<file path="config.mk">
export PLATFORM = asap7
export DESIGN_NAME = floating_pt_oper
export DESIGN_NICKNAME = d
export VERILOG_FILES = /design/src/rtl/floating_pt_oper_pkg.sv /design/src/rtl/floating_pt_oper_lzc.sv /design/src/rtl/floating_pt_oper.sv
export SDC_FILE = /design/constraint.sdc
export NUM_CORES = 1
export LEC_CHECK = 0
export ABC_AREA = 1
export ABC_CLOCK_PERIOD_IN_PS = 1810
export BUFFER_PORTS_ARGS = -buffer_cell BUFx2_ASAP7_75t_R
export CAP_MARGIN = 20
export CORE_UTILIZATION = 25
export CORNER = BC
export DETAILED_ROUTE_END_ITERATION = 8
export PLACE_DENSITY = 0.51
export SKIP_CTS_REPAIR_TIMING = 1
export SLEW_MARGIN = 5
export SYNTH_ARGS = -nofsm -noshare
export SYNTH_HDL_FRONTEND = slang
export SYNTH_SLANG_ARGS = --single-unit
</file>
<file path="constraint.sdc">
# times in ps, capacitances in fF
create_clock -name clk -period 1810 [get_ports clk]
set_input_delay 181 -clock clk [delete_from_list [all_inputs] [get_ports clk]]
set_output_delay 181 -clock clk [all_outputs]
set_load 1 [all_outputs]
</file>
<file path="src/rtl/floating_pt_oper_pkg.sv">
// Shared widths and the stage-1 pipeline record for the floating-point adder.
package floating_pt_oper_pkg;

    localparam int unsigned DEF_MANT_W = 16;
    localparam int unsigned DEF_EXP_W  = 8;

    // Compare/align result handed to the add/normalize stage
    typedef struct packed {
        logic                  valid;
        logic                  sign;
        logic                  sub;
        logic [DEF_EXP_W-1:0]  expo;
        logic [DEF_MANT_W-1:0] mant_big;
        logic [DEF_MANT_W-1:0] mant_aln;
    } stage1_t;

endpackage

</file>
<file path="src/rtl/floating_pt_oper_lzc.sv">
// Leading-zero counter; returns W for an all-zero vector.
module fp_lzc #(
    parameter int unsigned W = 16,
    localparam int unsigned CW = $clog2(W + 1)
) (
    input  logic [W-1:0]  vec,
    output logic [CW-1:0] count_c
);

    // Ascending scan so the most significant set bit wins
    always_comb begin
        count_c = CW'(W);
        for (int i = 0; i < W; i++) begin
            if (vec[i]) begin
                count_c = CW'(W - 1 - 32'(i));
            end
        end
    end

endmodule

</file>
<file path="src/rtl/floating_pt_oper.sv">
// Two-stage signed adder for (-1)^s * m * 2^e operands: compare/align, then add/normalize.
module floating_pt_oper
    import floating_pt_oper_pkg::*;
#(
    parameter int unsigned MANT_W = DEF_MANT_W,
    parameter int unsigned EXP_W  = DEF_EXP_W
) (
    input  logic              clk,
    input  logic              rst_n,
    input  logic              in_valid,
    input  logic [MANT_W-1:0] a,
    input  logic              sign1,
    input  logic [EXP_W-1:0]  a1,
    input  logic [MANT_W-1:0] b,
    input  logic              sign2,
    input  logic [EXP_W-1:0]  b1,
    output logic [MANT_W-1:0] aout,
    output logic              signout,
    output logic [EXP_W-1:0]  expout,
    output logic              out_valid
);

    localparam int unsigned LZ_W = $clog2(MANT_W + 1);
    localparam int unsigned CW   = (EXP_W > LZ_W) ? EXP_W : LZ_W;
    localparam logic [EXP_W-1:0] EXP_MAX = '1;

    stage1_t s1_d;
    stage1_t s1_q;

    logic              a_larger_c;
    logic [EXP_W-1:0]  diff_c;
    logic [MANT_W-1:0] mant_small_c;

    logic [MANT_W:0]   mag_c;
    logic              rsign_c;
    logic [MANT_W-1:0] lo_c;
    logic [LZ_W-1:0]   lz_c;
    logic [CW-1:0]     shift_c;

    logic [MANT_W-1:0] aout_d;
    logic              sign_d;
    logic [EXP_W-1:0]  exp_d;

    // Stage 1: pick the larger operand and align the other to its exponent
    always_comb begin
        s1_d          = '0;
        a_larger_c    = (a1 > b1) || ((a1 == b1) && (a >= b));
        mant_small_c  = a_larger_c ? b : a;
        diff_c        = a_larger_c ? (a1 - b1) : (b1 - a1);
        s1_d.valid    = in_valid;
        s1_d.sign     = a_larger_c ? sign1 : sign2;
        s1_d.sub      = sign1 ^ sign2;
        s1_d.expo     = a_larger_c ? a1 : b1;
        s1_d.mant_big = a_larger_c ? a : b;
        s1_d.mant_aln = (32'(diff_c) >= MANT_W) ? '0 : (mant_small_c >> diff_c);
    end

    // Magnitude add/subtract; an aligned mantissa can exceed an unnormalized larger one
    always_comb begin
        rsign_c = s1_q.sign;
        if (!s1_q.sub) begin
            mag_c = {1'b0, s1_q.mant_big} + {1'b0, s1_q.mant_aln};
        end else if (s1_q.mant_aln > s1_q.mant_big) begin
            mag_c   = {1'b0, s1_q.mant_aln - s1_q.mant_big};
            rsign_c = ~s1_q.sign;
        end else begin
            mag_c = {1'b0, s1_q.mant_big - s1_q.mant_aln};
        end
    end

    assign lo_c = mag_c[MANT_W-1:0];

    fp_lzc #(.W(MANT_W)) u_lzc (
        .vec     (lo_c),
        .count_c (lz_c)
    );

    // Stage 2 normalize: carry shifts right, otherwise shift left bounded by the exponent
    always_comb begin
        shift_c = (CW'(lz_c) < CW'(s1_q.expo)) ? CW'(lz_c) : CW'(s1_q.expo);
        aout_d  = '0;
        sign_d  = 1'b0;
        exp_d   = '0;
        if (mag_c[MANT_W]) begin
            sign_d = rsign_c;
            if (s1_q.expo == EXP_MAX) begin
                aout_d = '1;
                exp_d  = EXP_MAX;
            end else begin
                aout_d = mag_c[MANT_W:1];
                exp_d  = s1_q.expo + EXP_W'(1);
            end
        end else if (lo_c != '0) begin
            sign_d = rsign_c;
            aout_d = lo_c << shift_c;
            exp_d  = s1_q.expo - EXP_W'(shift_c);
        end
    end

    always_ff @(posedge clk or negedge rst_n) begin
        if (!rst_n) begin
            s1_q      <= '0;
            out_valid <= 1'b0;
            aout      <= '0;
            signout   <= 1'b0;
            expout    <= '0;
        end else begin
            s1_q      <= s1_d;
            out_valid <= s1_q.valid;
            if (s1_q.valid) begin
                aout    <= aout_d;
                signout <= sign_d;
                expout  <= exp_d;
            end
        end
    end

endmodule

</file>
<file path="asap7_excerpts/config.mk">
# Some lines of asap7/config.mk
# A value set with ?= is a default, which the design's own settings replace.
export DONT_USE_CELLS          = *x1p*_ASAP7* *xp*_ASAP7*
export DONT_USE_CELLS          += SDF* ICG*
export IO_PLACER_H             ?= M4
export IO_PLACER_V             ?= M5
export MIN_ROUTING_LAYER       ?= M2
export MIN_CLK_ROUTING_LAYER   ?= M4
export MAX_ROUTING_LAYER       ?= M7
</file>
<file path="asap7_excerpts/tech.lef">
# Some lines of asap7/lef/asap7_tech_1x_201209.lef
LAYER M1
  TYPE ROUTING ;
  DIRECTION VERTICAL ;
  PITCH 0.036 ;
  WIDTH 0.018 ;
END M1
LAYER M2
  TYPE ROUTING ;
  DIRECTION HORIZONTAL ;
  WIDTH 0.018 ;
  PITCH 0.045 0.036 ;
END M2
LAYER M3
  TYPE ROUTING ;
  DIRECTION VERTICAL ;
  PITCH 0.036 ;
  WIDTH 0.018 ;
END M3
LAYER M4
  TYPE ROUTING ;
  DIRECTION HORIZONTAL ;
  PITCH 0.048 ;
  WIDTH 0.024 ;
END M4
LAYER M5
  TYPE ROUTING ;
  DIRECTION VERTICAL ;
  PITCH 0.048 ;
  WIDTH 0.024 ;
END M5
LAYER M6
  TYPE ROUTING ;
  DIRECTION HORIZONTAL ;
  PITCH 0.064 ;
  WIDTH 0.032 ;
END M6
LAYER M7
  TYPE ROUTING ;
  DIRECTION VERTICAL ;
  PITCH 0.064 ;
  WIDTH 0.032 ;
  TYPE ROUTING ;
  DIRECTION VERTICAL ;
END M7
# Some lines of asap7/lef/asap7sc7p5t_28_R_1x_220121a.lef
SITE asap7sc7p5t
  CLASS CORE ;
  SIZE 0.054 BY 0.270 ;
END asap7sc7p5t
</file>
<file path="asap7_excerpts/setRC.tcl">
# Some lines of asap7/setRC.tcl
# kohm/um and fF/um, for estimates until the routed wires are extracted.
set_layer_rc -layer M2 -resistance 4.62311E-02 -capacitance 1.84542E-01
set_layer_rc -layer M3 -resistance 3.63251E-02 -capacitance 1.53955E-01
set_layer_rc -layer M4 -resistance 2.03083E-02 -capacitance 1.89434E-01
set_layer_rc -layer M5 -resistance 1.93005E-02 -capacitance 1.71593E-01
set_layer_rc -layer M6 -resistance 1.18619E-02 -capacitance 1.76146E-01
set_layer_rc -layer M7 -resistance 1.25311E-02 -capacitance 1.47030E-01
set_wire_rc -signal -resistance 3.23151E-02 -capacitance 1.73323E-01
set_wire_rc -clock -resistance 5.13971E-02 -capacitance 1.44549E-01
</file>
<file path="asap7_excerpts/cells.lib">
/* Parts of the Liberty data used for synthesis and timing (excerpt, values as in the source). It
   holds, for a selection of cell families, the type with the most instances after synthesis of the
   first run. Some cells of the worst setup path after synthesis of the first run are included. Some
   of that path's arcs have their delay table, with only the index points near the path's slews and
   loads. All files have the units and conditions of the first. Everything else is left out. */
/* asap7/lib/NLDM/asap7sc7p5t_AO_RVT_FF_nldm_211120.lib.gz */
library (asap7sc7p5t_AO_RVT_FF_nldm_211120) {
  delay_model : table_lookup;
  capacitive_load_unit (1,ff);
  leakage_power_unit : "1pW";
  time_unit : "1ps";
  voltage_unit : "1V";
  nom_temperature : 0;
  nom_voltage : 0.77;
  operating_conditions (PVT_0P77V_0C) {
    process : 1;
    temperature : 0;
    voltage : 0.77;
  }
  lu_table_template (delay_template_7x7_x1) {
    variable_1 : input_net_transition;
    variable_2 : total_output_net_capacitance;
  }
  cell (AOI21x1_ASAP7_75t_R) {
    area : 0.11664;
    pin (Y) {
      direction : output;
      function : "(!A1 * !B) + (!A2 * !B)";
      timing () {
        related_pin : "A1";
        timing_sense : negative_unate;
        timing_type : combinational;
        cell_rise (delay_template_7x7_x1) {
          index_1 ("10, 20");
          index_2 ("0.36, 0.72");
          values ( \
            "6.90835, 8.06032", \
            "8.19471, 9.52115" \
          );
        }
      }
    }
    pin (A1) {
      direction : input;
      capacitance : 1.23979;
    }
    pin (A2) {
      direction : input;
      capacitance : 1.08977;
    }
    pin (B) {
      direction : input;
      capacitance : 1.24162;
    }
  }
}
/* asap7/lib/NLDM/asap7sc7p5t_INVBUF_RVT_FF_nldm_220122.lib.gz */
library (asap7sc7p5t_INVBUF_RVT_FF_nldm_211120) {
  lu_table_template (delay_template_7x7_x1) {
    variable_1 : input_net_transition;
    variable_2 : total_output_net_capacitance;
  }
  cell (BUFx6f_ASAP7_75t_R) {
    area : 0.1458;
    pin (Y) {
      direction : output;
      function : "A";
      timing () {
        related_pin : "A";
        timing_sense : positive_unate;
        timing_type : combinational;
        cell_rise (delay_template_7x7_x1) {
          index_1 ("5, 10, 20");
          index_2 ("5.76, 11.52, 23.04");
          values ( \
            "12.8783, 15.8158, 21.211", \
            "14.4453, 17.3573, 22.7503", \
            "17.0001, 19.9247, 25.3504" \
          );
        }
      }
    }
    pin (A) {
      direction : input;
      capacitance : 1.33316;
    }
  }
  cell (INVx1_ASAP7_75t_R) {
    area : 0.04374;
    leakage_power () {
      value : 32.6162;
    }
    pin (Y) {
      direction : output;
      function : "!A";
    }
    pin (A) {
      direction : input;
      capacitance : 0.683716;
    }
  }
  cell (INVx3_ASAP7_75t_R) {
    area : 0.0729;
    pin (Y) {
      direction : output;
      function : "!A";
      timing () {
        related_pin : "A";
        timing_sense : negative_unate;
        timing_type : combinational;
        cell_rise (delay_template_7x7_x1) {
          index_1 ("20, 40");
          index_2 ("1.44, 2.88, 5.76");
          values ( \
            "7.22276, 9.47072, 13.0249", \
            "9.57215, 12.661, 17.4437" \
          );
        }
      }
    }
    pin (A) {
      direction : input;
      capacitance : 1.95945;
    }
  }
}
/* asap7/lib/NLDM/asap7sc7p5t_OA_RVT_FF_nldm_211120.lib.gz */
library (asap7sc7p5t_OA_RVT_FF_nldm_211120) {
  lu_table_template (delay_template_7x7_x1) {
    variable_1 : input_net_transition;
    variable_2 : total_output_net_capacitance;
  }
  cell (OAI21x1_ASAP7_75t_R) {
    area : 0.11664;
    leakage_power () {
      value : 91.5746;
    }
    pin (Y) {
      direction : output;
      function : "(!A1 * !A2) + (!B)";
      timing () {
        related_pin : "A2";
        timing_sense : negative_unate;
        timing_type : combinational;
        cell_rise (delay_template_7x7_x1) {
          index_1 ("10, 20, 40");
          index_2 ("0.72, 1.44, 2.88, 5.76, 11.52");
          values ( \
            "8.79694, 10.7015, 14.4116, 21.754, 36.3768", \
            "10.6223, 12.7978, 16.8088, 24.1873, 38.8103", \
            "13.2696, 15.9262, 20.5735, 28.794, 43.4584" \
          );
        }
      }
    }
    pin (A1) {
      direction : input;
      capacitance : 1.23921;
    }
    pin (A2) {
      direction : input;
      capacitance : 1.07892;
    }
    pin (B) {
      direction : input;
      capacitance : 1.37889;
    }
  }
}
/* asap7/lib/NLDM/asap7sc7p5t_SIMPLE_RVT_FF_nldm_211120.lib.gz */
library (asap7sc7p5t_SIMPLE_RVT_FF_nldm_250407) {
  lu_table_template (delay_template_7x7) {
    variable_1 : input_net_transition;
    variable_2 : total_output_net_capacitance;
  }
  cell (NAND2x2_ASAP7_75t_R) {
    area : 0.1458;
    pin (Y) {
      direction : output;
      function : "(!A) + (!B)";
      timing () {
        related_pin : "B";
        timing_sense : negative_unate;
        timing_type : combinational;
        cell_fall (delay_template_7x7) {
          index_1 ("40, 80, 160");
          index_2 ("5.76, 11.52, 23.04");
          values ( \
            "17.5801, 25.558, 38.0818", \
            "21.7986, 32.4248, 48.6971", \
            "26.2761, 40.5253, 62.1803" \
          );
        }
      }
    }
    pin (A) {
      direction : input;
      capacitance : 2.09909;
    }
    pin (B) {
      direction : input;
      capacitance : 2.22176;
    }
  }
  cell (NOR2x1_ASAP7_75t_R) {
    area : 0.08748;
    cell_leakage_power : 45.8729;
    leakage_power () {
      value : 45.8729;
    }
    pin (Y) {
      direction : output;
      function : "(!A * !B)";
      timing () {
        related_pin : "A";
        timing_sense : negative_unate;
        timing_type : combinational;
        cell_rise (delay_template_7x7) {
          index_1 ("5, 10, 20");
          index_2 ("0.72, 1.44, 2.88");
          values ( \
            "6.86443, 8.7756, 12.5136", \
            "8.09743, 10.0696, 13.8263", \
            "9.68593, 12.0373, 16.2116" \
          );
        }
      }
    }
    pin (A) {
      direction : input;
      capacitance : 1.08944;
    }
    pin (B) {
      direction : input;
      capacitance : 1.10419;
    }
  }
  cell (XOR2x2_ASAP7_75t_R) {
    area : 0.16038;
    pin (Y) {
      direction : output;
      function : "(A * !B) + (!A * B)";
      timing () {
        related_pin : "A";
        timing_sense : non_unate;
        timing_type : combinational;
        cell_fall (delay_template_7x7) {
          index_1 ("40, 80");
          index_2 ("1.44, 2.88, 5.76");
          values ( \
            "28.8609, 31.5017, 35.8033", \
            "36.4853, 39.239, 43.6695" \
          );
        }
      }
    }
    pin (A) {
      direction : input;
      capacitance : 0.995826;
    }
    pin (B) {
      direction : input;
      capacitance : 1.08174;
    }
  }
}
</file>
## The excerpt's cells in the synthesized netlist of the first run

Instances and area:

| cell type | count | area (um^2) |
|---|---|---|
| INVx1 | 229 | 10.016 |
| NOR2x1 | 181 | 15.834 |
| OAI21x1 | 163 | 19.012 |
| AOI21x1 | 157 | 18.312 |
| XOR2x2 | 33 | 5.293 |
| NAND2x2 | 17 | 2.479 |
| BUFx6f | 3 | 0.437 |
| INVx3 | 2 | 0.146 |
| types not in the excerpt (33) | 621 | 81.050 |
| total | 1406 | 152.580 |

## Worst setup path after synthesis of the first run, arc by arc

No wires, ideal clock.

| launch | value |
|---|---|
| kind | register to register |
| clock arrival at the launching flip-flop | 0.0 ps |

Arc by arc:

| cell type | arc | edge in and out | input slew (ps) | load (fF) | arc delay (ps) | output arrival (ps) |
|---|---|---|---|---|---|---|
| DFFASRHQNx1 | CLK->QN | rise->rise | 0.0 | 4.94 | 51.7 | 51.7 |
| XNOR2x2 | A->Y | rise->fall | 39.2 | 6.94 | 39.7 | 91.4 |
| NAND2x2 | A->Y | fall->rise | 22.2 | 2.91 | 15.2 | 106.6 |
| NOR2x2 | B->Y | rise->fall | 17.1 | 4.18 | 12.7 | 119.3 |
| INVx1 | A->Y | fall->rise | 17.6 | 2.29 | 13.5 | 132.7 |
| NOR2x1 | A->Y | rise->fall | 17.7 | 2.22 | 14.5 | 147.2 |
| NAND2x2 | B->Y | fall->rise | 17.3 | 7.75 | 19.2 | 166.4 |
| OAI21x1 | B->Y | rise->fall | 28.5 | 6.91 | 25.9 | 192.3 |
| INVx3 | A->Y | fall->rise | 37.9 | 2.41 | 11.4 | 203.7 |
| BUFx6f | A->Y | rise->rise | 13.6 | 12.50 | 18.7 | 222.4 |
| NOR2x2 | B->Y | rise->fall | 16.0 | 1.24 | 7.9 | 230.3 |
| AOI21x1 | B->Y | fall->rise | 9.6 | 3.86 | 17.1 | 247.4 |
| [... 4 more ...] | - | - | - | - | - | - |
| NAND3x2 | B->Y | fall->rise | 99.1 | 5.10 | 37.8 | 377.1 |
| XOR2x2 | A->Y | rise->fall | 41.0 | 2.13 | 30.3 | 407.4 |
| NOR2x1 | A->Y | fall->rise | 11.0 | 1.09 | 9.3 | 416.7 |
| AOI21x1 | A2->Y | rise->fall | 12.0 | 1.08 | 8.0 | 424.7 |
| OAI21x1 | A2->Y | fall->rise | 11.7 | 11.22 | 36.0 | 460.7 |
| NAND2x2 | B->Y | rise->fall | 69.5 | 9.85 | 27.7 | 488.4 |
| NAND2x2 | B->Y | fall->rise | 37.9 | 10.38 | 29.6 | 518.0 |
| NOR2x1 | B->Y | rise->fall | 40.2 | 2.51 | 18.6 | 536.7 |
| OAI21x1 | A2->Y | fall->rise | 21.9 | 1.74 | 13.9 | 550.6 |
| AND3x1 | A->Y | rise->rise | 18.6 | 1.10 | 20.9 | 571.5 |
| NOR2x1 | B->Y | rise->fall | 11.7 | 1.24 | 8.9 | 580.4 |
| AOI21x1 | A1->Y | fall->rise | 11.8 | 0.62 | 8.0 | 588.4 |

| at the end point | value |
|---|---|
| arrival | 588.4 ps |
| data required time | 1795.0 ps |
| path slack | 1206.6 ps |

==> results.txt, run 1 <==
The number of distinct standard cells referenced by the synthesized netlist came out at 41. In this run the cell area measured after placement is 163 µm². The flow ran to the end, and the final reports show no timing, DRC or antenna violations.

TritonCTS built the clock tree. The die is 26.7 µm tall. Among all cell types in the netlist, the one instantiated most often is INVx1_ASAP7_75t_R. The sequential-to-total area share from yosys stat is 17.1%. The maximum frequency from static timing analysis is 1220 MHz.

Per report_power, the clock group accounts for 11.2% of the total. The number of clock buffers inserted by TritonCTS is 9. The insertion delay of the later-clocked pin in the worst-skew pair is 44 ps. Sorting the synthesized cells by how often they occur yields INVx1_ASAP7_75t_R, NOR2x1_ASAP7_75t_R, OAI21x1_ASAP7_75t_R. The largest buffer count on any clock path came out at 2. The DRC marker count from the first detailed-route iteration came out at 135.

The number of H-tree branching levels is 3. The average vias per placed instance came out at 6.81. The largest total area in the synthesized netlist belongs to DFFASRHQNx1_ASAP7_75t_R. Headroom to the max-slew limit came out at 29.7%. Setup repair after global routing left no endpoint under its margin. The delay contributed by the slowest stage of the critical path is 97 ps.

In the synthesized netlist the async set-or-reset flop fraction comes to 100%. Of all nets on the critical path, the largest fanout is 49. Pin placement for this block handled 79 I/O pins. The count of inserted antenna diode cells is 0. The detailed placement HPWL came out at 3.10 mm.

The area enclosed by the die boundary came out at 713 µm². The number of sinks handled by clock tree synthesis came out at 69. The clock-pin slew of the registers on the worst-case setup and hold paths is 13 ps. The routed design could run at a clock period as short as 820 ps.

The number of nets in the final layout is 1577. In this run the clock root is driven by a BUFx8_ASAP7_75t_R. The first-pass GRT wire length came out at 5.64 mm.

Data on the critical path is required at its endpoint by 1839 ps. The kind of critical path is input pin to flip-flop. The design draws 498 µW.

The final period utilization is 45.3%. The first-pass detailed-route iteration total is 3. The core region is 606 µm². The cell leakage power is 0.0909 µW. The switching power as a share of total power came out at 53.1%. The number of max-slew violations in the final report is 0. With fillers left out, the area of the finished cells amounts to 166 µm². The internal reg-to-reg setup slack is 1031 ps. In this run, flip-flops and latches consume 16.8% of the power. The sum of routed wire length over all layers is 3.58 mm.

Entering global routing, the biggest net connects 50 pins. The number of port buffers is 78. The worst ir drop on vdd came out at 0.823 mV. The final count of negative-setup-slack endpoints came out at 0. Dividing the detail-routed wire length by the instance count gives 2.10 µm.

Walking the worst path, the cells encountered are BUFx2, INVx1, NOR2x1, NOR2x1, INVx1, OR4x1, NOR2x1, OAI21x1, NAND2x2, BUFx3, INVx1, NOR2x1, NOR2x1, INVx1, OAI21x1, INVx1, NAND2x1, NOR2x1, NAND2x1, NOR2x1, NAND2x1, AO21x1, AOI21x1. The clock skew after layout is 3.05 ps. The starting density of the core came out at 25.2%. The area growth from synthesis to layout is 8.69%.

The flop and latch count out of synthesis is 69. The post-synthesis cell area is 153 µm². The number of remaining DRC errors came out at 0. Among cell families on the critical path, the largest total delay comes from simple AND/OR/NAND/NOR gates. The number of global-route vias before repair is 10600.

The part of the total power dissipated in combinational logic is 72.0%. The number of antenna-violating nets in the routed design came out at 0. The final hold violation count was 0.

The data arrival time of the worst path came out at 849 ps. The net switching power is 264 µW. The global placement routability congestion is 0.562. The predominant post-synthesis flop cell is DFFASRHQNx1_ASAP7_75t_R. The setup TNS came out at 0 ps. The total power per unit cell area came out at 3000 mW/mm². For this design, the slowest cell found on the critical path is INVx1_ASAP7_75t_R. The number of placement rows came out at 91.

The internal portion of total power came out at 233 µW. Yosys attributes the largest share of cell area to DFFASRHQNx1_ASAP7_75t_R, OAI21x1_ASAP7_75t_R, AOI21x1_ASAP7_75t_R. The cell that appears most often on the critical path is NOR2x1_ASAP7_75t_R. For the pin with the worst max-slew slack, the measured transition is 225 ps. The overall global routing resource usage came out at 6.21%. The worst path buffer plus inverter count came out at 7. Cells with a size suffix above 1 make up 19.6% of the layout. The top-area cell type share of the netlist area came out at 17.1%. STA classifies the critical path endpoint as a flip-flop. STA classifies the critical path startpoint as an input pin. The reported max-cap violation count came out at 0. Across all layers, the routed design uses 11600 vias. The synthesized area per cell is 0.109 µm². The total overflow reported by the global router came out at 0. The count of yosys warnings during synthesis is 1. The class of the tightest hold or removal check is flip-flop to flip-flop. The utilization of the core after routing is 27.3%. The count of mapped cells out of synthesis came out at 1406. Measured along the x axis, the die boundary spans 26.7 µm.
## logic make-up after synthesis
kind of cell	Yosys count	synth area share [%]
AND/OR/NAND/NOR	495	30.6
buffers and inverters	282	9.30
other	1	0.0287
AO/OA/AOI/OAI	491	35.8
flip-flops	69	17.1
adder cells (fa/ha/maj)	14	1.35
XOR/XNOR	54	5.70
## sequential cells by signal, summed over array words and instances (netlist names)
signal     cells
s1_q          43
aout          16
expout         8
out_valid      1
signout        1
## routing by layer
layer | GRT usage, % | wire length (µm) | share of wire, % | vias up
M1 | - | - | - | 4709
M2 | 15.1 | 1540 | 43 | 6457
M3 | 12.6 | 1780 | 50 | 425
M4 | 1.30 | 203 | 5.7 | 45
M5 | 1.07 | 59 | 1.6 | 0
M6 | 0 | 0 | 0 | 0
M7 | 0 | 0 | 0 | -
## layout make-up
class	instances	area (µm²)
Clock buffer	12	2.16
Clock inverter	4	0.335
Fill cell	2832	441
Inverter	237	10.5
Multi-Input combinational cell	1054	112
Sequential cell	69	26.2
Tap cell	182	5.31
Tie cell	69	3.02
Timing Repair Buffer	81	6.07
## cell usage in the layout (no fill, tap or decap), types with 3 or more instances in the layout
cell type and n:
AOI221x1_ASAP7_75t_R 3, FAx1_ASAP7_75t_R 3, AND4x1_ASAP7_75t_R 3, NOR2x2_ASAP7_75t_R 7
OR4x1_ASAP7_75t_R 4, AO32x1_ASAP7_75t_R 4, NOR2x1_ASAP7_75t_R 181, OR2x2_ASAP7_75t_R 4
INVx1_ASAP7_75t_R 229, NAND3x1_ASAP7_75t_R 13, NOR3x1_ASAP7_75t_R 11, OAI22x1_ASAP7_75t_R 4
MAJx2_ASAP7_75t_R 11, OAI21x1_ASAP7_75t_R 163, AO21x1_ASAP7_75t_R 106, INVx2_ASAP7_75t_R 5
AOI21x1_ASAP7_75t_R 157, AND3x1_ASAP7_75t_R 31, AOI211x1_ASAP7_75t_R 3, INVx3_ASAP7_75t_R 4
OR3x1_ASAP7_75t_R 3, OA22x2_ASAP7_75t_R 4, AND2x2_ASAP7_75t_R 62, BUFx2_ASAP7_75t_R 78
AO221x1_ASAP7_75t_R 6, AOI22x1_ASAP7_75t_R 4, TIEHIx1_ASAP7_75t_R 69, NAND2x1_ASAP7_75t_R 157
NAND2x2_ASAP7_75t_R 18, XNOR2x2_ASAP7_75t_R 19, DFFASRHQNx1_ASAP7_75t_R 69, XOR2x2_ASAP7_75t_R 33
OA21x2_ASAP7_75t_R 33, BUFx8_ASAP7_75t_R 11
## per-stage QoR
stage	hold WS, ps	std cells	setup slack (ps)
2_1_floorplan	36.9	1474	1207
3_3_place_gp	39.2	1691	948
3_5_place_dp	39.3	1692	944
4_1_cts	39.9	1708	992
5_1_grt	41.2	1708	962
6_report	39.5	1708	990
## worst paths after layout
kind                                             from               endpoint  cells after the start
worst max-delay path                            a1[0]      s1_q[7]$_DFF_PN0_                     23
worst min-delay path            expout[7]$_DFFE_PN0P_  expout[7]$_DFFE_PN0P_                      1
worst max register to register     s1_q[12]$_DFF_PN0_   aout[10]$_DFFE_PN0P_                     27
worst min register to register  expout[7]$_DFFE_PN0P_  expout[7]$_DFFE_PN0P_                      1
max in group asynchronous                       rst_n      s1_q[2]$_DFF_PN0_                      2
min in group asynchronous                       rst_n   aout[14]$_DFFE_PN0P_                      1
## power groups by stage
| stage | clock, µW | combinational (µW) | sequential (µW) |
|---|---|---|---|
| 2_1_floorplan | 0 | 316 | 79.6 |
| 3_3_place_gp | 0 | 357 | 84.9 |
| 3_5_place_dp | 0 | 359 | 85.1 |
| 4_1_cts | 56.9 | 360 | 84.0 |
| 5_1_grt | 59.1 | 376 | 84.9 |
| 6_report | 55.8 | 358 | 83.6 |
Note: power is estimated with default switching activity, not from simulation.
==> inputs of run 2 (changes only) <==
--- a/config.mk
+++ b/config.mk
@@ -6,13 +6,13 @@
 export NUM_CORES = 1
 export LEC_CHECK = 0
 export ABC_AREA = 1
-export ABC_CLOCK_PERIOD_IN_PS = 1810
+export ABC_CLOCK_PERIOD_IN_PS = 750
 export BUFFER_PORTS_ARGS = -buffer_cell BUFx2_ASAP7_75t_R
 export CAP_MARGIN = 20
 export CORE_UTILIZATION = 25
 export CORNER = BC
 export DETAILED_ROUTE_END_ITERATION = 8
-export PLACE_DENSITY = 0.51
+export PLACE_DENSITY = 0.52
 export SKIP_CTS_REPAIR_TIMING = 1
 export SLEW_MARGIN = 5
 export SYNTH_ARGS = -nofsm -noshare
==> constraint.sdc (replaced) <==
# times in ps, capacitances in fF
create_clock -name clk -period 750 [get_ports clk]
set_input_delay 75 -clock clk [delete_from_list [all_inputs] [get_ports clk]]
set_output_delay 75 -clock clk [all_outputs]
set_load 1 [all_outputs]
==> run 2 against run 1 <==
Against the previous run: final area up 0.42%; register-to-register slack got worse by 970 ps; critical path depth up 4; first-iteration DRC count rose by 10%.
==> results.txt, run 2 (synthesis results as in run 1) <==
The run finished with clean final reports. The type of origin of the critical path is a flip-flop. The setup TNS is 0 ps. The overall global routing resource usage is 6.19%. The final hold violation count is 0.

The final routed wire length divided by cell count is 2.06 µm. The number of max-slew violations in the final report came to 0. The required time at the worst-slack endpoint is 780 ps. Setup repair after global routing left no endpoint under its margin. The average vias per placed instance came out at 6.71. The number of placement rows is 91. The later pin in the worst-skew pair is clocked with a latency of 46 ps. The number of antenna-violating nets in the routed design came out at 0. The class of the tightest hold or removal check is input pin to flip-flop.

The net switching power is 637 µW. In the finished design, the share of the clock period the worst path needs comes to 91.8%. The flip-flop count of the largest register, all copies and words added is 43.

The top fanout value on the critical path came out at 16. The clock-pin slew of the registers on the worst-case setup and hold paths came out at 13 ps. The fraction of final layout cells sized beyond drive strength 1 is 20.0%. The sequential standard cell area is 26.2 µm². The first detailed-routing pass ran for 3 iterations.

The number of sinks handled by clock tree synthesis came out at 69. The routed via count is 11500. The layout filler cell count came out at 2901. The proportion of power drawn by flip-flops and latches is 16.4%.

The fraction of M4 tracks used by global routing is 1.64%. The number of clock buffers added by TritonCTS is 9. The first-pass GRT wire length came out at 5.61 mm. TritonCTS built the clock tree. The sum of routed wire length over all layers is 3.54 mm.

The starting density of the core came out at 25.2%. Clock skew on the completed layout was measured at 4.32 ps. The number of port buffers is 78.

The largest buffer count on any clock path came out at 2. The total placed instance area is 164 µm². Detailed placement finished with a half-perimeter wire length of 3.06 mm. In the layout the commonest cells are INVx1_ASAP7_75t_R, NOR2x1_ASAP7_75t_R, OAI21x1_ASAP7_75t_R. The reported max-cap violation count came out at 0.

The multi-input combinational cells in the finished layout cover a total of 112 µm². The critical path is of the flip-flop to flip-flop type. The switching power as a share of total power is 52.9%. The area added between synthesis and finish came out at 9.14%. The slew at the pin with the worst max-slew slack is 170 ps.

The worst ir drop on vdd is 2.06 mV. The global routing M2 resource utilization came out at 15.1%. The repair_antennas step left the layout with diodes totalling 0. The die span in y came out at 26.7 µm. The part of the total power dissipated in combinational logic is 72.2%. The global routing usage on M3 came out at 12.0%. The total power per unit cell area came out at 7230 mW/mm². The maximum frequency from static timing analysis came out at 1450 MHz. The largest registers in the layout are s1_q: 43 flops, aout: 16 flops, expout: 8 flops.

The area of the core came out at 606 µm². The area enclosed by the die boundary is 713 µm². The part of the power in the clock network is 11.3%. Leaving out fill and tap cells, the most frequent cell in the layout is INVx1_ASAP7_75t_R. The number of remaining DRC errors is 0. The number of nets in the final layout is 1584.

The internal portion of total power came out at 566 µW. The global placement routability congestion came out at 0.586. The analysis attributes to cell leakage a power of 0.0917 µW.

Subtracting the final worst setup slack from the clock period gives 689 ps. The normalized max-slew margin is 46.8%. Entering global routing, the biggest net connects 44 pins. The final count of negative-setup-slack endpoints is 0. 79 I/O pins were placed. Clock tree synthesis selected as its root buffer the cell BUFx8_ASAP7_75t_R.

The number of H-tree branching levels came out at 3. The register ranked first by flip-flop count is s1_q. The finished cells cover 167 µm².

The sort of element at the end of the critical path is a flip-flop. In this run, the number of DRC markers left after iteration 0 of detailed routing was 149. After global routing, the most crowded layer is M2.

The data arrival time of the worst path came out at 719 ps. The total overflow reported by the global router came out at 0. The horizontal die dimension came out at 26.7 µm. The number of global-route vias before repair came out at 10800.
[run 2: cell count changes in the layout (fill, tap and decap cells not counted), sizes merged]
cell | previous run | this run
BUF | 93 | 102
INV | 241 | 239
[run 2: power by group through the flow]
stage | logic, µW | registers [µW] | clock network [µW]
after floorplan | 763 | 192 | 0
after global placement | 869 | 200 | 0
after detailed placement | 873 | 201 | 0
after CTS | 873 | 198 | 140
after global routing | 914 | 201 | 145
final | 869 | 198 | 137
[run 2: path summary, 6_finish.rpt]
| kind | start | endpoint | slack [ps] | depth (start not counted) |
|---|---|---|---|---|
| max | s1_q[12]$_DFF_PN0_ | aout[11]$_DFFE_PN0P_ | 61 | 27 |
| min | in_valid | s1_q[42]$_DFF_PN0_ | 30 | 1 |
| max reg2reg | s1_q[12]$_DFF_PN0_ | aout[11]$_DFFE_PN0P_ | 61 | 27 |
| min reg2reg | expout[1]$_DFFE_PN0P_ | expout[1]$_DFFE_PN0P_ | 40 | 1 |
| max in group asynchronous | rst_n | s1_q[40]$_DFF_PN0_ | 613 | 2 |
| min in group asynchronous | rst_n | aout[14]$_DFFE_PN0P_ | 40 | 1 |
[run 2: cell type report]
type	instances	area share [%]
Sequential cell	69	15.7
Tap cell	182	3.19
Tie cell	69	1.81
Clock buffer	14	1.42
Inverter	237	6.33
Timing Repair Buffer	88	4.04
Multi-Input combinational cell	1054	67.4
Clock inverter	2	0.0963
[run 2: layer usage]
metal / wire length [µm] / vias up
M1: - / 4723
M2: 1560 / 6383
M3: 1680 / 348
M4: 215 / 53
M5: 79 / 0
M6: 0 / 0
M7: 0 / -
[run 2: worst max-delay path, stage by stage, from the launching register on]
cell and delay, ps:
DFFASRHQNx1_ASAP7_75t_R 62, XNOR2x1_ASAP7_75t_R 37, NAND2x2_ASAP7_75t_R 20, NOR2x2_ASAP7_75t_R 16, NAND2x2_ASAP7_75t_R 17, INVx3_ASAP7_75t_R 9, NAND2x2_ASAP7_75t_R 19, OAI21x1_ASAP7_75t_R 18
BUFx3_ASAP7_75t_R 30, NOR2x1_ASAP7_75t_R 16, INVx1_ASAP7_75t_R 18, OAI22x1_ASAP7_75t_R 16, AOI21x1_ASAP7_75t_R 9, XOR2x2_ASAP7_75t_R 32, AOI211x1_ASAP7_75t_R 33, NAND3x2_ASAP7_75t_R 42
XOR2x2_ASAP7_75t_R 29, NAND2x1_ASAP7_75t_R 11, OAI21x1_ASAP7_75t_R 11, AOI21x1_ASAP7_75t_R 49, NAND2x1_ASAP7_75t_R 19, NAND2x2_ASAP7_75t_R 42, INVx4_ASAP7_75t_R 33, AOI21x1_ASAP7_75t_R 21
OAI21x1_ASAP7_75t_R 13, OAI21x1_ASAP7_75t_R 15, OAI21x1_ASAP7_75t_R 11, NAND2x1_ASAP7_75t_R 8
[run 2: metrics by stage]
| step | power, µW | cells | util, % | hold WS (ps) | setup WS (ps) |
|---|---|---|---|---|---|
| floorplan | 956 | 1474 | - | 36.9 | 147 |
| global placement | 1070 | 1698 | 27.0 | 39.4 | 79.6 |
| detailed placement | 1070 | 1699 | 27.0 | 39.8 | 68.1 |
| CTS | 1210 | 1715 | 27.5 | 26.4 | 61.0 |
| global route | 1260 | 1715 | 27.5 | 25.4 | 31.2 |
| finish | 1200 | 1715 | 27.5 | 30.4 | 61.2 |
==> inputs of run 3 (changes only) <==
--- a/config.mk
+++ b/config.mk
@@ -13,6 +13,7 @@
 export CORNER = BC
 export DETAILED_ROUTE_END_ITERATION = 8
 export PLACE_DENSITY = 0.52
+export RECOVER_POWER = 25
 export SKIP_CTS_REPAIR_TIMING = 1
 export SLEW_MARGIN = 5
 export SYNTH_ARGS = -nofsm -noshare
==> run 3 against run 2 <==
Against the previous run: flip-flop and latch count did not move; worst hold slack stayed put; clock-buffer cell count unchanged; clock skew is the same; combinational power barely moved.
==> results.txt, run 3 (synthesis results as in run 1) <==
The run finished with clean final reports. For this run the aggregate overflow at the end of global routing stands at 0. The slew at the pin with the worst max-slew slack is 185 ps.

The critical path in this run is classified as flip-flop to flip-flop. At the placement stage, the worst setup path has a slack of 68.1 ps. The starting density of the core is 25.2%. In this run the tightest slew margin relative to its limit is 42.3%. The reported max-cap violation count is 0.

The internal portion of total power came out at 566 µW. The routed via count came out at 11500. The largest single stage delay on the critical path is 62 ps. TritonCTS built the clock tree. The largest registers in the layout are s1_q: 43 flops, aout: 16 flops, expout: 8 flops. The final hold violation count is 0.

On the critical path, the stage with the largest delay is an instance of DFFASRHQNx1_ASAP7_75t_R. In the final layout, the share of cells above drive strength 1 is 20.0%. The number of H-tree branching levels is 3. Compared with the post-synthesis result, the final layout area differs by 9.13%. The layout filler cell count came out at 2902.

The insertion delay of the later-clocked pin in the worst-skew pair is 46 ps. The number of sinks handled by clock tree synthesis came out at 69. The global placement routability congestion is 0.586. The number of remaining DRC errors came out at 0.

In this run the vertical extent of the chip is 26.7 µm. Data on the critical path arrives at its endpoint at 719 ps. The wire length the detailed router placed on M2 came out at 1.56 mm. The switching power as a share of total power came out at 52.9%.

The final period utilization came out at 91.8%. Leaving out fill and tap cells, the most frequent cells in the layout are INVx1_ASAP7_75t_R, NOR2x1_ASAP7_75t_R, OAI21x1_ASAP7_75t_R. The area of the core came out at 606 µm².

The setup TNS came out at 0 ps. The final routed wire length divided by cell count is 2.06 µm. The number of max-slew violations in the final report came out at 0. Once detail routing completed, the nets flagged for antenna violations numbered 0. The leading cell type in the layout, fill and taps excluded is INVx1_ASAP7_75t_R. The number of placement rows is 91. The horizontal die dimension came out at 26.7 µm. The cell seen most often among critical-path stages is OAI21x1_ASAP7_75t_R.

VDD sags by at most 2.06 mV. For this run, the detailed router's first-pass iteration total came to 3. The worst setup path is captured at a flip-flop. The class of the tightest hold or removal check is input pin to flip-flop. The number of port buffers came out at 78.

The average vias per placed instance is 6.71. The final worst setup slack is 61.2 ps. The number of clock buffers inserted by TritonCTS came out at 9.

The final instance count without filler cells came out at 1715. The count of inserted antenna diode cells came out at 0. Static timing analysis puts the maximum clock frequency at 1450 MHz. The register with the most flip-flops in the final layout is s1_q.

The top fanout value on the critical path is 16. The detailed placement HPWL is 3.06 mm. The required time at the worst-slack endpoint came out at 780 ps. Setup repair after global routing left no endpoint under its margin. The cell count after placement is 1699. The flip-flop count of the largest register, all copies and words added is 43. The net switching power came out at 637 µW. The DRC marker count from the first detailed-route iteration came out at 149. Combinational cells account for 72.2% of the total power.

The wire length on M3 is 1.68 mm. The overall global routing resource usage came out at 6.19%. The clock-pin slew of the registers on the worst-case setup and hold paths is 13 ps. For the finished layout, the period the worst path requires is 689 ps. The sum of routed wire length over all layers is 3.54 mm. The routed wire length on M4 is 215 µm.

The total power per unit cell area came out at 7230 mW/mm². STA classifies the critical path startpoint as a flip-flop. The number of global-route vias before repair is 10800.

The first-pass GRT wire length came out at 5.61 mm. The largest buffer count on any clock path came out at 2. The area enclosed by the die boundary came out at 713 µm².

Setup violations remaining at the end of the flow were counted as 0. The clock skew after layout came out at 4.32 ps. Clock tree synthesis selected as its root buffer the cell BUFx8_ASAP7_75t_R. Of the total power, registers draw 16.4%. The part of the power in the clock network came out at 11.3%. The I/O pin total is 79. After the last flow step, the layout net total stands at 1584. In this run the static leakage power is 0.0916 µW. Entering global routing, the biggest net connects 44 pins.
[run 3: cell count changes in the layout (fill, tap and decap cells not counted)]
cell	previous run	this run
BUFx3_ASAP7_75t_R	9	8
BUFx2_ASAP7_75t_R	80	81
[run 3: power by group through the flow]
stage | logic (µW) | clock network [µW] | registers [µW]
final | 869 | 137 | 198
after global routing | 914 | 145 | 201
after CTS | 873 | 140 | 198
after detailed placement | 873 | 0 | 201
after global placement | 869 | 0 | 200
after floorplan | 763 | 0 | 192
[run 3: metrics by stage]
step / total power [µW] / area (µm²) / hold WS, ps / util (%)
after floorplan: 956 / 156 / 36.9 / -
after global placement: 1070 / 164 / 39.4 / 27.0
after detailed placement: 1070 / 164 / 39.8 / 27.0
after CTS: 1210 / 167 / 26.4 / 27.5
after global routing: 1260 / 167 / 25.4 / 27.5
final: 1200 / 167 / 30.4 / 27.5
[run 3: worst max-delay path: cells and delay by family, from the launching register on]
family,cells,cell delay [ps]
AO/OA/AOI/OAI,10,196
XOR/XNOR,3,98
buffers and inverters,4,89
flip-flops,1,62
AND/OR/NAND/NOR,10,210
[run 3: path summary, 6_finish.rpt]
kind | from | endpoint | cells after the start | slack [ps]
min in group asynchronous | rst_n | aout[14]$_DFFE_PN0P_ | 1 | 40
max reg2reg | s1_q[12]$_DFF_PN0_ | aout[11]$_DFFE_PN0P_ | 27 | 61
min reg2reg | expout[1]$_DFFE_PN0P_ | expout[1]$_DFFE_PN0P_ | 1 | 40
min | in_valid | s1_q[42]$_DFF_PN0_ | 1 | 30
max in group asynchronous | rst_n | s1_q[40]$_DFF_PN0_ | 2 | 596
max | s1_q[12]$_DFF_PN0_ | aout[11]$_DFFE_PN0P_ | 27 | 61
[run 3: metal layers]
layer,up-vias,share of wire [%],track usage [%]
M7,-,0,0
M6,0,0,0
M5,0,2.2,1.37
M4,53,6.1,1.64
M3,348,48,12.0
M2,6383,44,15.1
M1,4723,-,-
[run 3: layout make-up]
cell class	count	area, µm²	area share, %
tie	69	3.02	1.81
timing repair buffer	88	6.72	4.04
inverter	237	10.5	6.33
sequential	69	26.2	15.7
tap	182	5.31	3.19
clock buffer	14	2.36	1.42
clock inverter	2	0.160	0.0963
multi-input combinational	1054	112	67.4
